<file path="config.mk">
export PLATFORM = asap7
export DESIGN_NAME = binary_encoder
export DESIGN_NICKNAME = d
export VERILOG_FILES = /design/src/rtl/binary_encoder.sv
export SDC_FILE = /design/constraint.sdc
export NUM_CORES = 1
export LEC_CHECK = 0
export ABC_AREA = 1
export BUFFER_PORTS_ARGS = -buffer_cell BUFx2_ASAP7_75t_R
export CAP_MARGIN = 15
export CORE_MARGIN = 2
export CORE_UTILIZATION = 28
export CORNER = TC
export CTS_BUF_LIST = BUFx8_ASAP7_75t_R
export CTS_CLUSTER_DIAMETER = 8
export DETAILED_ROUTE_END_ITERATION = 10
export PLACE_DENSITY = 0.57
export SKIP_CTS_REPAIR_TIMING = 1
export SYNTH_ARGS = -nofsm -noshare
export SYNTH_HDL_FRONTEND = slang
export SYNTH_SLANG_ARGS = --single-unit
</file>
<file path="constraint.sdc">
# times in ps, capacitances in fF
create_clock -name clk -period 305 [get_ports clk]
set_clock_uncertainty 15 [all_clocks]
set_input_delay 61 -clock clk [delete_from_list [all_inputs] [get_ports clk]]
set_output_delay 61 -clock clk [all_outputs]
set_load 2 [all_outputs]
</file>
<file path="src/rtl/binary_encoder.sv">
// Sticky 16-request pending register drained one index per cycle through a valid/ready port.
// Define ROUND_ROBIN_EN for rotating priority; otherwise the lowest set index wins.
module binary_encoder (
  input  logic        clk,
  input  logic        reset,
  input  logic [15:0] encoder_input,
  input  logic        load_enable,
  input  logic        encoder_ready,
  output logic [3:0]  encoder_output,
  output logic        encoder_valid,
  output logic [15:0] pending_output
);

  typedef enum logic {IDLE = 1'b0, PRESENT = 1'b1} state_t;

  state_t      state_q, state_d;
  logic [15:0] pend_q, pend_d;
  logic [15:0] clr;
  logic [3:0]  idx_q, idx_d;
  logic        sel_found;
  logic [3:0]  sel_idx;
  logic        take;

  // Index i lives in bit 15-i, so the lowest index is the highest set bit.
  function automatic logic [4:0] pick_fixed(input logic [15:0] p);
    logic [4:0] r;
    r = '0;
    for (int b = 0; b < 16; b++) begin
      if (p[b]) r = {1'b1, 4'(15 - b)};
    end
    return r;
  endfunction

`ifdef ROUND_ROBIN_EN
  logic [3:0] ptr_q;

  // Scan backwards so the candidate nearest to last+1 is written last.
  function automatic logic [4:0] pick_rr(input logic [15:0] p, input logic [3:0] last);
    logic [4:0] r;
    logic [3:0] idx;
    r = '0;
    for (int k = 16; k >= 1; k--) begin
      idx = last + 4'(k);
      if (p[4'd15 - idx]) r = {1'b1, idx};
    end
    return r;
  endfunction

  always_comb {sel_found, sel_idx} = pick_rr(pend_q, ptr_q);
`else
  always_comb {sel_found, sel_idx} = pick_fixed(pend_q);
`endif

  always_comb begin
    take    = sel_found && ((state_q == IDLE) || encoder_ready);
    state_d = state_q;
    idx_d   = idx_q;
    clr     = '0;
    if (take) begin
      clr     = 16'h8000 >> sel_idx;
      idx_d   = sel_idx;
      state_d = PRESENT;
    end else if ((state_q == PRESENT) && encoder_ready) begin
      state_d = IDLE;
    end
    // Merge after clearing so a same-edge re-request keeps its bit.
    pend_d = (pend_q & ~clr) | (load_enable ? encoder_input : 16'h0000);
  end

  always_ff @(posedge clk) begin
    if (reset) begin
      state_q <= IDLE;
      pend_q  <= '0;
      idx_q   <= '0;
`ifdef ROUND_ROBIN_EN
      ptr_q   <= 4'd15;
`endif
    end else begin
      state_q <= state_d;
      pend_q  <= pend_d;
      idx_q   <= idx_d;
`ifdef ROUND_ROBIN_EN
      if (take) ptr_q <= sel_idx;
`endif
    end
  end

  assign encoder_output = idx_q;
  assign encoder_valid  = (state_q == PRESENT);
  assign pending_output = pend_q;

endmodule

</file>
==> results summary, run 1 <==
The run finished with clean final reports. The relative area change from synthesis to final layout came out at 31.1%. The leakage dissipation is 21.0 nW. The critical path crosses 11 cells after its start point. The signal on the critical path passes through NAND2x2 > INVx1 > AOI21x1 > OA21x2 > OR3x1 > NAND2x1 > AND2x4 > INVx4 > OR3x1 > OAI21x1 > AOI21x1. The synthesized net count is 184. The number of buffer and inverter stages on the critical path came out at 2. Routability-driven placement finished with a final weighted congestion of 0.517.

The transition time of the tightest slew-check pin came out at 89.1 ps. The number of buffers between clock root and the deepest sink came out at 2. The worst hold path was traced through 3 stages. The number of DRC markers in iteration 0 is 6. The clock-pin slew reported for the worst setup and hold paths after clock tree synthesis is 17 ps. Setup violations remaining at the end of the flow were counted as 0. After layout, the minimum clock period comes to 296 ps. The average cell area after synthesis came out at 0.118 um2. Among all flip-flop cells after synthesis, the most frequent one is DFFHQNx1_ASAP7_75t_R. Clock tree synthesis inserted a total of 3 buffers. The total standard cell area after synthesis came out at 19.4 um2. The yosys synthesis warning count is 1. The count of boundary I/O pins came out at 41.

Setup repair after global routing could not meet its margin everywhere. The mean number of vias per cell came out at 5.43. The startpoint-to-endpoint class of the critical path is reg2reg. The total DRC errors in the routed layout came out at 0. The length of the first detailed-routing pass in iterations is 2. The maximum number of pins on one net before global-route repair came out at 17. The number of input and output port buffers inserted is 40. Measured against its own limit, the worst slew margin works out to 0.722. The number of distinct library cells after synthesis is 22. The via count of the first global-routing pass came out at 1464.

The later-pin clock latency in the skew report came out at 45 ps. The die outline height is 12.3 um. The number of placement rows is 30. The worst setup slack after layout is 9.36 ps.

The tree built by TritonCTS fans out to 21 sinks. The data required time at the worst endpoint is 329 ps. The aggregate routed wire length is 478 um. The share of the core filled with cells came out at 0.380. Summed over all layers, the global routing overflow is 0. The share of layout cells above drive strength 1 is 0.435. STA classifies the critical path startpoint as a register. The top cell type by total area after synthesis is DFFHQNx1_ASAP7_75t_R. The slowest library cell on the worst path is DFFHQNx1_ASAP7_75t_R.

The number of violations of the max-capacitance limit is 0. The number of levels the H-tree was split into came out at 1. After synthesis, the cell types taking the most area are DFFHQNx1_ASAP7_75t_R 32%, AOI21x1_ASAP7_75t_R 14%, OAI21x1_ASAP7_75t_R 13%, NAND2x1_ASAP7_75t_R 9.5%, OA21x2_ASAP7_75t_R 5.3%. The total placed instance area came out at 24.7 um2. The number of cell instances on the worst register-to-register path came out at 11.

The post-route cell area came out at 25.4 um2. The post-detailed-placement half-perimeter wirelength is 413 um. On the critical path the largest part of the delay comes from simple AND/OR/NAND/NOR gates.

The die covers 152 um2. The share of flip-flops with an asynchronous set or reset is 0. The CTS tree is done. STA classifies the critical path endpoint as a register. In this run the clock root is driven by a BUFx8_ASAP7_75t_R. The synthesized instance count is 164. The first global-routing pass estimated 759 um of wire.

The share of synthesized area in the top cell type comes to 0.316. The arrival time at the worst endpoint came out at 320 ps. The sequential cell area fraction in the yosys report came out at 0.316.

The highest cell delay on the worst timing path came out at 71 ps. In this run the worst hold path is classified as in2reg. The detail-routed net length per standard cell came out at 1.73 um. By count the netlist is led by 24 x AOI21x1_ASAP7_75t_R, 21 x DFFHQNx1_ASAP7_75t_R, 21 x NAND2x1_ASAP7_75t_R, 21 x OAI21x1_ASAP7_75t_R, 19 x INVx1_ASAP7_75t_R. The count of inserted antenna diode cells came out at 0. The overall die width is 12.3 um.

Dividing the final minimum period by the clock period gives 0.969. The maximum fanout encountered on the critical timing path is 4. In this run the power density over the cells is 10100 nW/um2. The highest clock rate came out at 3380 MHz.

Across the VDD grid, the largest voltage drop is 2.33 mV. The synthesis-stage register bit count came out at 21. The worst setup slack before clock tree synthesis came out at 5.18 ps. The number of nets with antenna violations after detailed routing is 0. The initial core utilization came out at 0.290. The region available for standard cell placement spans 66.9 um2.

Detailed routing inserted a total of 1500 vias. The final number of hold-violating endpoints came to 0. The final number of max-transition violations is 0. The final layout contains 237 nets. The global-route total usage across every layer came out at 0.0394. Yosys instantiated no cell more often than AOI21x1_ASAP7_75t_R.
[area by class of cell]
class / count / area (um2)
Fill cell: 376 / 41.5
Multi-Input combinational cell: 105 / 11.1
Sequential cell: 21 / 6.12
Timing Repair Buffer: 53 / 4.11
Inverter: 33 / 1.75
Tap cell: 60 / 1.75
Clock buffer: 3 / 0.525
Clock inverter: 1 / 0.0437
[placed cells by master (no fill, tap or decap), drive strengths merged]
cell type / count
BUF: 56
INV: 34
AOI21: 24
NAND2: 22
OAI21: 21
DFFHQN: 21
AND2: 12
OA21: 10
NOR2: 3
AO21: 3
OR3: 3
AND3: 2
NAND3: 2
AND4: 1
OR4: 1
AO32: 1
[metal layers]
layer | global-route usage | vias up | wire length (um)
M1 | - | 629 | -
M2 | 0.0817 | 788 | 192
M3 | 0.0749 | 63 | 216
M4 | 0.0266 | 20 | 52
M5 | 0.00971 | 0 | 17
M6 | 0 | 0 | 0
M7 | 0 | - | 0
[final timing paths]
check / startpoint / to / slack (ps)
worst max-delay path: pending_output[3]$_SDFF_PP0_ / pending_output[4]$_SDFF_PP0_ / 9
worst min-delay path: encoder_input[11] / pending_output[11]$_SDFF_PP0_ / 21
worst max register to register: pending_output[3]$_SDFF_PP0_ / pending_output[4]$_SDFF_PP0_ / 9
worst min register to register: pending_output[12]$_SDFF_PP0_ / pending_output[12]$_SDFF_PP0_ / 60
[worst reg2reg max path, stage delays in order (launching register included)]
cell and delay (ps):
DFFHQNx1_ASAP7_75t_R 71, NAND2x2_ASAP7_75t_R 15, INVx1_ASAP7_75t_R 13, AOI21x1_ASAP7_75t_R 11, OA21x2_ASAP7_75t_R 24, OR3x1_ASAP7_75t_R 29
NAND2x1_ASAP7_75t_R 13, AND2x4_ASAP7_75t_R 25, INVx4_ASAP7_75t_R 10, OR3x1_ASAP7_75t_R 34, OAI21x1_ASAP7_75t_R 18, AOI21x1_ASAP7_75t_R 11
[cell families after synthesis]
family,share of synthesized area
compound gates,0.343
simple gates,0.229
buf+inv,0.111
flops,0.316
[metrics by stage]
stage / power (W) / cells / hold WS [ps] / TNS, ps
after floorplan: 0.000171 / 164 / 53.3 / 0
after global placement: 0.000197 / 271 / 59.2 / 0
after detailed placement: 0.000197 / 271 / 59.9 / 0
after CTS: 0.000256 / 275 / 21.0 / 0
after global routing: 0.000264 / 276 / 21.3 / -0.470
final: 0.000255 / 276 / 20.9 / 0
[registers in the layout, summed over array words and instances (netlist names)]
signal          count
encoder_output      4
encoder_valid       1
pending_output     16
[where the power goes]
group          switching, W  leakage (nW)  internal [W]
Combinational     0.0000561          15.5     0.0000422
Sequential       0.00000511          4.75     0.0000901
Clock             0.0000277         0.742     0.0000342
Total             0.0000889          21.0      0.000167
Note: power is estimated with default switching activity, not from simulation.
==> run 2: changes to the inputs <==
==> constraint.sdc (replaced) <==
# times in ps, capacitances in fF
create_clock -name clk -period 305 [get_ports clk]
set_clock_uncertainty 15 [all_clocks]
set_input_delay 15.25 -clock clk [delete_from_list [all_inputs] [get_ports clk]]
set_output_delay 15.25 -clock clk [all_outputs]
set_load 2 [all_outputs]
==> results summary, run 2 (synthesized netlist as in run 1, its figures left out) <==
The run finished with clean final reports. The worst ir drop on vdd is 3.55 mV (+53%). The combinational fraction of design power is 0.402 (+0.017). STA classifies the critical path endpoint as a register. The highest cell delay on the worst timing path came out at 65 ps (-7 ps). The standard cell core area came out at 66.9 um2 (unchanged).

The internal cell power is 0.000172 W (+3.1%). The CTS tree is done. The count of inserted antenna diode cells is 0 (unchanged).

The routability congestion estimate from global placement came to 0.528 (+2.0%). The kind of cell with the highest combined delay along the critical path is simple AND/OR/NAND/NOR gates. The post-route minimum period came out at 300 ps (+4.50 ps).

The headroom to the max-slew limit came to 0.721 (about the same). The routed via count came out at 1652 (+10%). The transition time of the tightest slew-check pin came out at 89.3 ps (+0.180 ps).

The first-pass GRT wire length came out at 741 um (-2.4%). The maximum fanout encountered on the critical timing path came out at 4 (unchanged). The die outline height came out at 12.3 um (unchanged).

The library cell used most frequently in the layout, excluding fill and tap cells, is BUFx2_ASAP7_75t_R. The number of nets with antenna violations after detailed routing was 0 (unchanged). The number of buffers between clock root and the deepest sink came out at 2 (unchanged). The net count reported at finish came out at 272 (+15%).

The initial core utilization was 0.290 (unchanged). The share of layout cells above drive strength 1 is 0.514 (+0.0788). The aggregate routed wire length came out at 473 um (-1.0%). Setup repair after global routing could not meet its margin everywhere. In this run the worst hold path is classified as in2reg. The proportion of power drawn by the clock network came to 0.233 (-0.009). The startpoint-to-endpoint class of the critical path is reg2reg. The cell at the root of the clock tree is BUFx8_ASAP7_75t_R. The count of boundary I/O pins came out at 41 (unchanged).

The slowest stage of the critical path belongs to the cell DFFHQNx1_ASAP7_75t_R. The via count of the first global-routing pass came out at 1448 (-1.1%). The count of clock tree sinks is 21 (unchanged). The detailed router used layers up to and including M5. The later-pin clock latency in the skew report is 45 ps (about the same). The total DRC errors in the routed layout came out at 0 (unchanged).

The final number of max-transition violations was 0 (unchanged). The worst slack on hold paths is 8.90 ps (-12.0 ps). The share of the cycle needed by the critical path after routing is 0.984 (+0.0148). The number of setup violations in the final report is 0 (unchanged).

The maximum number of pins on one net before global-route repair is 17 (unchanged). The wire length on M2 is 189 um (-1.6%). The number of violations of the max-capacitance limit was 0 (unchanged). The area of the die was 152 um2 (unchanged). The fraction of power spent switching nets is 0.341 (-0.00715). The length of the first detailed-routing pass in iterations came to 2 (unchanged). The final number of hold-violating endpoints is 0 (unchanged).

The flip-flop count of the largest register, all copies and words added is 16 (unchanged). The number of placement rows came out at 30 (unchanged). The post-detailed-placement half-perimeter wirelength was 403 um (-2.3%).

The top cell types in the final layout, fill and taps aside, are 74 x BUFx2_ASAP7_75t_R, 24 x AOI21x1_ASAP7_75t_R, 21 x NAND2x1_ASAP7_75t_R, 21 x OAI21x1_ASAP7_75t_R, 21 x DFFHQNx1_ASAP7_75t_R. The arrival time at the worst endpoint is 325 ps (+5 ps). The detail-routed net length per standard cell was 1.52 um (-12%). The highest clock rate came to 3330 MHz (-1.5%). The overall die width was 12.3 um (unchanged). The footprint of the multi-input gates came out at 11.1 um2 (unchanged). The global-route total usage across every layer is 0.0385 (-0.000961).

The number of DRC markers in iteration 0 came to 9 (+3). The relative area change from synthesis to final layout is 44.1%. The global route total overflow came out at 0 (unchanged). The portion of total power attributed to sequential cells came out at 0.365 (-0.008). The number of input and output port buffers inserted is 40 (unchanged). The number of buffer and inverter stages on the critical path was 2 (unchanged). The amount of wire on M4 after detailed routing is 53 um (+1.9%). The leakage dissipation came out at 23.4 nW (+11%). The number of levels the H-tree was split into is 1 (unchanged). The number of standard cells in the layout, taps in and fillers out is 311 (+13%). The number of fill cells in the layout is 377 (+0.27%). The power spent charging and discharging nets came out at 0.0000888 W (about the same).

The cell count after placement was 271 (unchanged). The power per standard cell area is 9330 nW/um2 (-7.2%). The mean number of vias per cell came out at 5.31 (-2.3%). The kind of launch point of the worst setup path is a register.

Walking the worst path, the cells encountered are AND2x4 > INVx3 > AOI21x1 > OA21x2 > OR3x1 > NAND2x1 > AND2x4 > INVx4 > OR3x1 > OAI21x1 > AOI21x1. The number of buffers created by CTS came to 3 (unchanged). The total M3 wirelength after detailed routing is 207 um (-4.2%). The data required time at the worst endpoint came to 330 ps (about the same).

The clock-pin slew reported for the worst setup and hold paths after clock tree synthesis was 16 ps (about the same). The footprint of the flip-flops and latches came out at 6.12 um2 (unchanged).
[run 2: power groups by stage]
stage | registers [W] | logic [W] | clock network [W]
after global routing | 0.0000956 | 0.000111 | 0.0000637
after floorplan | 0.0000989 | 0.0000726 | 0
after global placement | 0.0000979 | 0.0000977 | 0
final | 0.0000952 | 0.000105 | 0.0000606
after detailed placement | 0.0000979 | 0.0000977 | 0
after CTS | 0.0000954 | 0.0000979 | 0.0000616
[run 2: layer usage]
metal  track usage  up-vias
M1               -      699
M5         0.00890        0
M6               0        0
M3          0.0727       74
M2          0.0810      859
M4          0.0255       20
M7               0        -
[run 2: area by class of cell]
| cell class | instances | share of cell area |
|---|---|---|
| tap | 60 | 0.0627 |
| multi-input combinational | 105 | 0.397 |
| clock buffer | 3 | 0.0188 |
| clock inverter | 1 | 0.00157 |
| sequential | 21 | 0.219 |
| inverter | 33 | 0.0632 |
| timing repair buffer | 88 | 0.237 |
[run 2: worst reg2reg max path: stages, from the launching register on]
cell and delay (ps):
DFFHQNx1_ASAP7_75t_R 65, AND2x4_ASAP7_75t_R 28, INVx3_ASAP7_75t_R 8, AOI21x1_ASAP7_75t_R 9
OA21x2_ASAP7_75t_R 25, OR3x1_ASAP7_75t_R 29, NAND2x1_ASAP7_75t_R 14, AND2x4_ASAP7_75t_R 25
INVx4_ASAP7_75t_R 11, OR3x1_ASAP7_75t_R 37, OAI21x1_ASAP7_75t_R 17, AOI21x1_ASAP7_75t_R 12
[run 2: worst paths after layout]
path	startpoint	to	slack, ps	cells after the start
worst max-delay path	pending_output[1]$_SDFF_PP0_	pending_output[8]$_SDFF_PP0_	5	11
worst min-delay path	encoder_input[15]	pending_output[15]$_SDFF_PP0_	9	4
worst max register to register	pending_output[1]$_SDFF_PP0_	pending_output[8]$_SDFF_PP0_	5	11
worst min register to register	pending_output[4]$_SDFF_PP0_	pending_output[4]$_SDFF_PP0_	62	3
[run 2: stage by stage]
step / total power, W / TNS, ps / util / setup WS (ps) / instance area, um2
after global routing: 0.000270 / -5.48 / 0.417 / -2.59 / 27.9
final: 0.000261 / 0 / 0.417 / 4.86 / 27.9
after global placement: 0.000196 / 0 / 0.369 / 2.17 / 24.7
after CTS: 0.000255 / 0 / 0.377 / 2.22 / 25.3
after detailed placement: 0.000196 / 0 / 0.369 / 1.38 / 24.7
after floorplan: 0.000171 / 0 / - / 14.0 / 19.4
==> run 3: changes to the inputs <==
--- a/config.mk
+++ b/config.mk
@@ -8,13 +8,15 @@
 export ABC_AREA = 1
 export BUFFER_PORTS_ARGS = -buffer_cell BUFx2_ASAP7_75t_R
 export CAP_MARGIN = 15
+export CELL_PAD_IN_SITES_DETAIL_PLACEMENT = 0
+export CELL_PAD_IN_SITES_GLOBAL_PLACEMENT = 1
 export CORE_MARGIN = 2
 export CORE_UTILIZATION = 28
 export CORNER = TC
 export CTS_BUF_LIST = BUFx8_ASAP7_75t_R
 export CTS_CLUSTER_DIAMETER = 8
 export DETAILED_ROUTE_END_ITERATION = 10
-export PLACE_DENSITY = 0.57
+export PLACE_DENSITY = 0.69
 export SKIP_CTS_REPAIR_TIMING = 1
 export SYNTH_ARGS = -nofsm -noshare
 export SYNTH_HDL_FRONTEND = slang
==> results summary, run 3 (synthesized netlist as in run 1, its figures left out) <==
The number of buffers created by CTS came to 3 (unchanged). The relative area change from synthesis to final layout is 43.9%. The first-pass GRT wire length is 760 um (+2.6%). The number of buffers between clock root and the deepest sink came out at 2 (unchanged). The number of buffer and inverter stages on the critical path came to 2 (unchanged). The arrival time at the worst endpoint was 328 ps (+3 ps).

The mean number of vias per cell is 5.25 (-1.2%). The initial core utilization came out at 0.290 (unchanged). The transition time of the tightest slew-check pin came out at 102 ps (+12.8 ps). The area of the die was 152 um2 (unchanged). The flip-flop count of the largest register, all copies and words added came out at 16 (unchanged). The via count of the first global-routing pass came out at 1513 (+4.5%). The final number of hold-violating endpoints came out at 0 (unchanged). The headroom to the max-slew limit was 0.681 (-0.0401). The die outline height came out at 12.3 um (unchanged). The number of levels the H-tree was split into is 1 (unchanged). The number of input and output port buffers inserted is 40 (unchanged). The detail-routed net length per standard cell is 1.55 um (+1.8%). The worst register-to-register path begins at pending_output[1]$_SDFF_PP0_. The wire length on M2 came out at 184 um (-2.6%).

The power per standard cell area is 9450 nW/um2 (+1.2%). The amount of wire on M4 after detailed routing is 36 um (-32%). The post-detailed-placement half-perimeter wirelength is 406 um (+0.69%). The setup path with the least slack is of type reg2reg. The data required time at the worst endpoint came out at 329 ps (about the same). The worst setup path is launched from a register. The total negative setup slack came to 0 ps (unchanged).

The share of the core filled with cells came out at 0.417 (-0.000653). The count of boundary I/O pins came out at 41 (unchanged). The CTS tree is done. The run finished with clean final reports. The share of layout cells above drive strength 1 was 0.520 (+0.00606). The routed via count came to 1627 (-1.5%). Setup repair after global routing could not meet its margin everywhere. The total DRC errors in the routed layout came out at 0 (unchanged). In the layout the commonest cells are 73 x BUFx2_ASAP7_75t_R, 24 x AOI21x1_ASAP7_75t_R, 21 x NAND2x1_ASAP7_75t_R, 21 x OAI21x1_ASAP7_75t_R, 20 x DFFHQNx1_ASAP7_75t_R. The highest clock rate came out at 3300 MHz (-1.0%).

The global-route total usage across every layer is 0.0392 (+0.000735). The overall die width came to 12.3 um (unchanged). The clock-pin slew reported for the worst setup and hold paths after clock tree synthesis came to 19 ps (+2 ps). The number of setup violations in the final report came out at 0 (unchanged). The signal on the critical path passes through AND2x4 > INVx3 > AOI21x1 > OA21x2 > OR3x1 > NAND2x1 > AND2x4 > INVx4 > OR3x1 > OAI21x1 > AOI21x1. The number of placement rows came out at 30 (unchanged). CTS placed an instance of BUFx8_ASAP7_75t_R at the clock tree root. STA classifies the critical path endpoint as a register.

The leakage dissipation is 23.3 nW (-0.15%). The maximum fanout encountered on the critical timing path came out at 4 (unchanged). The post-route minimum period is 303 ps (+3.14 ps). On the critical path the largest part of the delay comes from simple AND/OR/NAND/NOR gates. In this run the worst setup path begins at pending_output[1]$_SDFF_PP0_. The maximum number of pins on one net before global-route repair is 17 (unchanged). The number of DRC markers in iteration 0 came out at 14 (+5). The length of the first detailed-routing pass in iterations was 2 (unchanged).

The worst ir drop on vdd was 2.20 mV (-38%). The number of violations of the max-capacitance limit came out at 0 (unchanged). The global route total overflow is 0 (unchanged). The net count reported at finish is 271 (-0.37%). The highest cell delay on the worst timing path is 65 ps (about the same). The final number of max-transition violations came to 0 (unchanged). On the critical path, the stage with the largest delay is an instance of DFFHQNx1_ASAP7_75t_R. The count of inserted antenna diode cells is 0 (unchanged). The aggregate routed wire length came out at 480 um (+1.5%).

The count of clock tree sinks came out at 21 (unchanged). The total M3 wirelength after detailed routing is 228 um (+10%). The number of nets with antenna violations after detailed routing is 0 (unchanged). The later-pin clock latency in the skew report is 47 ps (+2 ps). The worst hold path belongs to the class in2reg. The standard cell core area came out at 66.9 um2 (unchanged). The routability congestion estimate from global placement came out at 0.524 (-0.59%). The share of the cycle needed by the critical path after routing was 0.994 (+0.0103).

The worst hold path begins at encoder_ready. Leaving out fill and tap cells, the most frequent cell in the layout is BUFx2_ASAP7_75t_R.
[run 3: cell types whose count changed in the layout (fill, tap and decap cells not counted)]
cell,delta
INVx1_ASAP7_75t_R,-1
BUFx2_ASAP7_75t_R,-1
DFFHQNx2_ASAP7_75t_R,+1
DFFHQNx1_ASAP7_75t_R,-1
INVx2_ASAP7_75t_R,+1
[run 3: final timing paths]
path,depth (start not counted),endpoint,slack (ps)
setup / recovery,11,pending_output[8]$_SDFF_PP0_,2
setup reg to reg,11,pending_output[8]$_SDFF_PP0_,2
hold reg to reg,3,pending_output[8]$_SDFF_PP0_,62
hold / removal,4,encoder_valid$_SDFFE_PP0P_,2
[run 3: final cells by class]
type | count | area (um2)
Multi-Input combinational cell | 105 | 11.1
Clock inverter | 1 | 0.0583
Timing Repair Buffer | 87 | 6.55
Sequential cell | 21 | 6.14
Fill cell | 405 | 39.0
Clock buffer | 3 | 0.525
Inverter | 33 | 1.76
Tap cell | 60 | 1.75
[run 3: per-layer routing]
| layer | GRT usage | part of all wire | vias up |
|---|---|---|---|
| M1 | - | - | 697 |
| M2 | 0.0785 | 0.38 | 843 |
| M3 | 0.0799 | 0.48 | 59 |
| M4 | 0.0145 | 0.075 | 28 |
| M5 | 0.0178 | 0.063 | 0 |
| M6 | 0 | 0 | 0 |
| M7 | 0 | 0 | - |
[run 3: where the power goes]
part	switching, W	internal, W	total [W]
clock	0.0000274	0.0000344	0.0000618
combinational	0.0000578	0.0000485	0.000106
sequential	0.00000526	0.0000900	0.0000953
total	0.0000905	0.000173	0.000263
[run 3: stage by stage]
| step | hold WS [ps] | area, um2 | power [W] | std cells | setup WS, ps |
|---|---|---|---|---|---|
| global route | 4.59 | 27.9 | 0.000273 | 310 | -6.56 |
| detailed placement | 25.9 | 24.5 | 0.000195 | 269 | 5.40 |
| floorplan | 7.53 | 19.4 | 0.000171 | 164 | 14.0 |
| global placement | 25.8 | 24.5 | 0.000195 | 269 | 7.16 |
| CTS | -25.3 | 25.1 | 0.000256 | 273 | 2.42 |
| finish | 2.39 | 27.9 | 0.000263 | 310 | 1.72 |
[run 3: worst reg2reg max path, stage by stage (launching register included)]
cell                  delay (ps)
DFFHQNx1_ASAP7_75t_R          65
AND2x4_ASAP7_75t_R            31
INVx3_ASAP7_75t_R              8
AOI21x1_ASAP7_75t_R            9
OA21x2_ASAP7_75t_R            25
OR3x1_ASAP7_75t_R             29
NAND2x1_ASAP7_75t_R           14
AND2x4_ASAP7_75t_R            24
INVx4_ASAP7_75t_R             10
OR3x1_ASAP7_75t_R             39
OAI21x1_ASAP7_75t_R           18
AOI21x1_ASAP7_75t_R           12
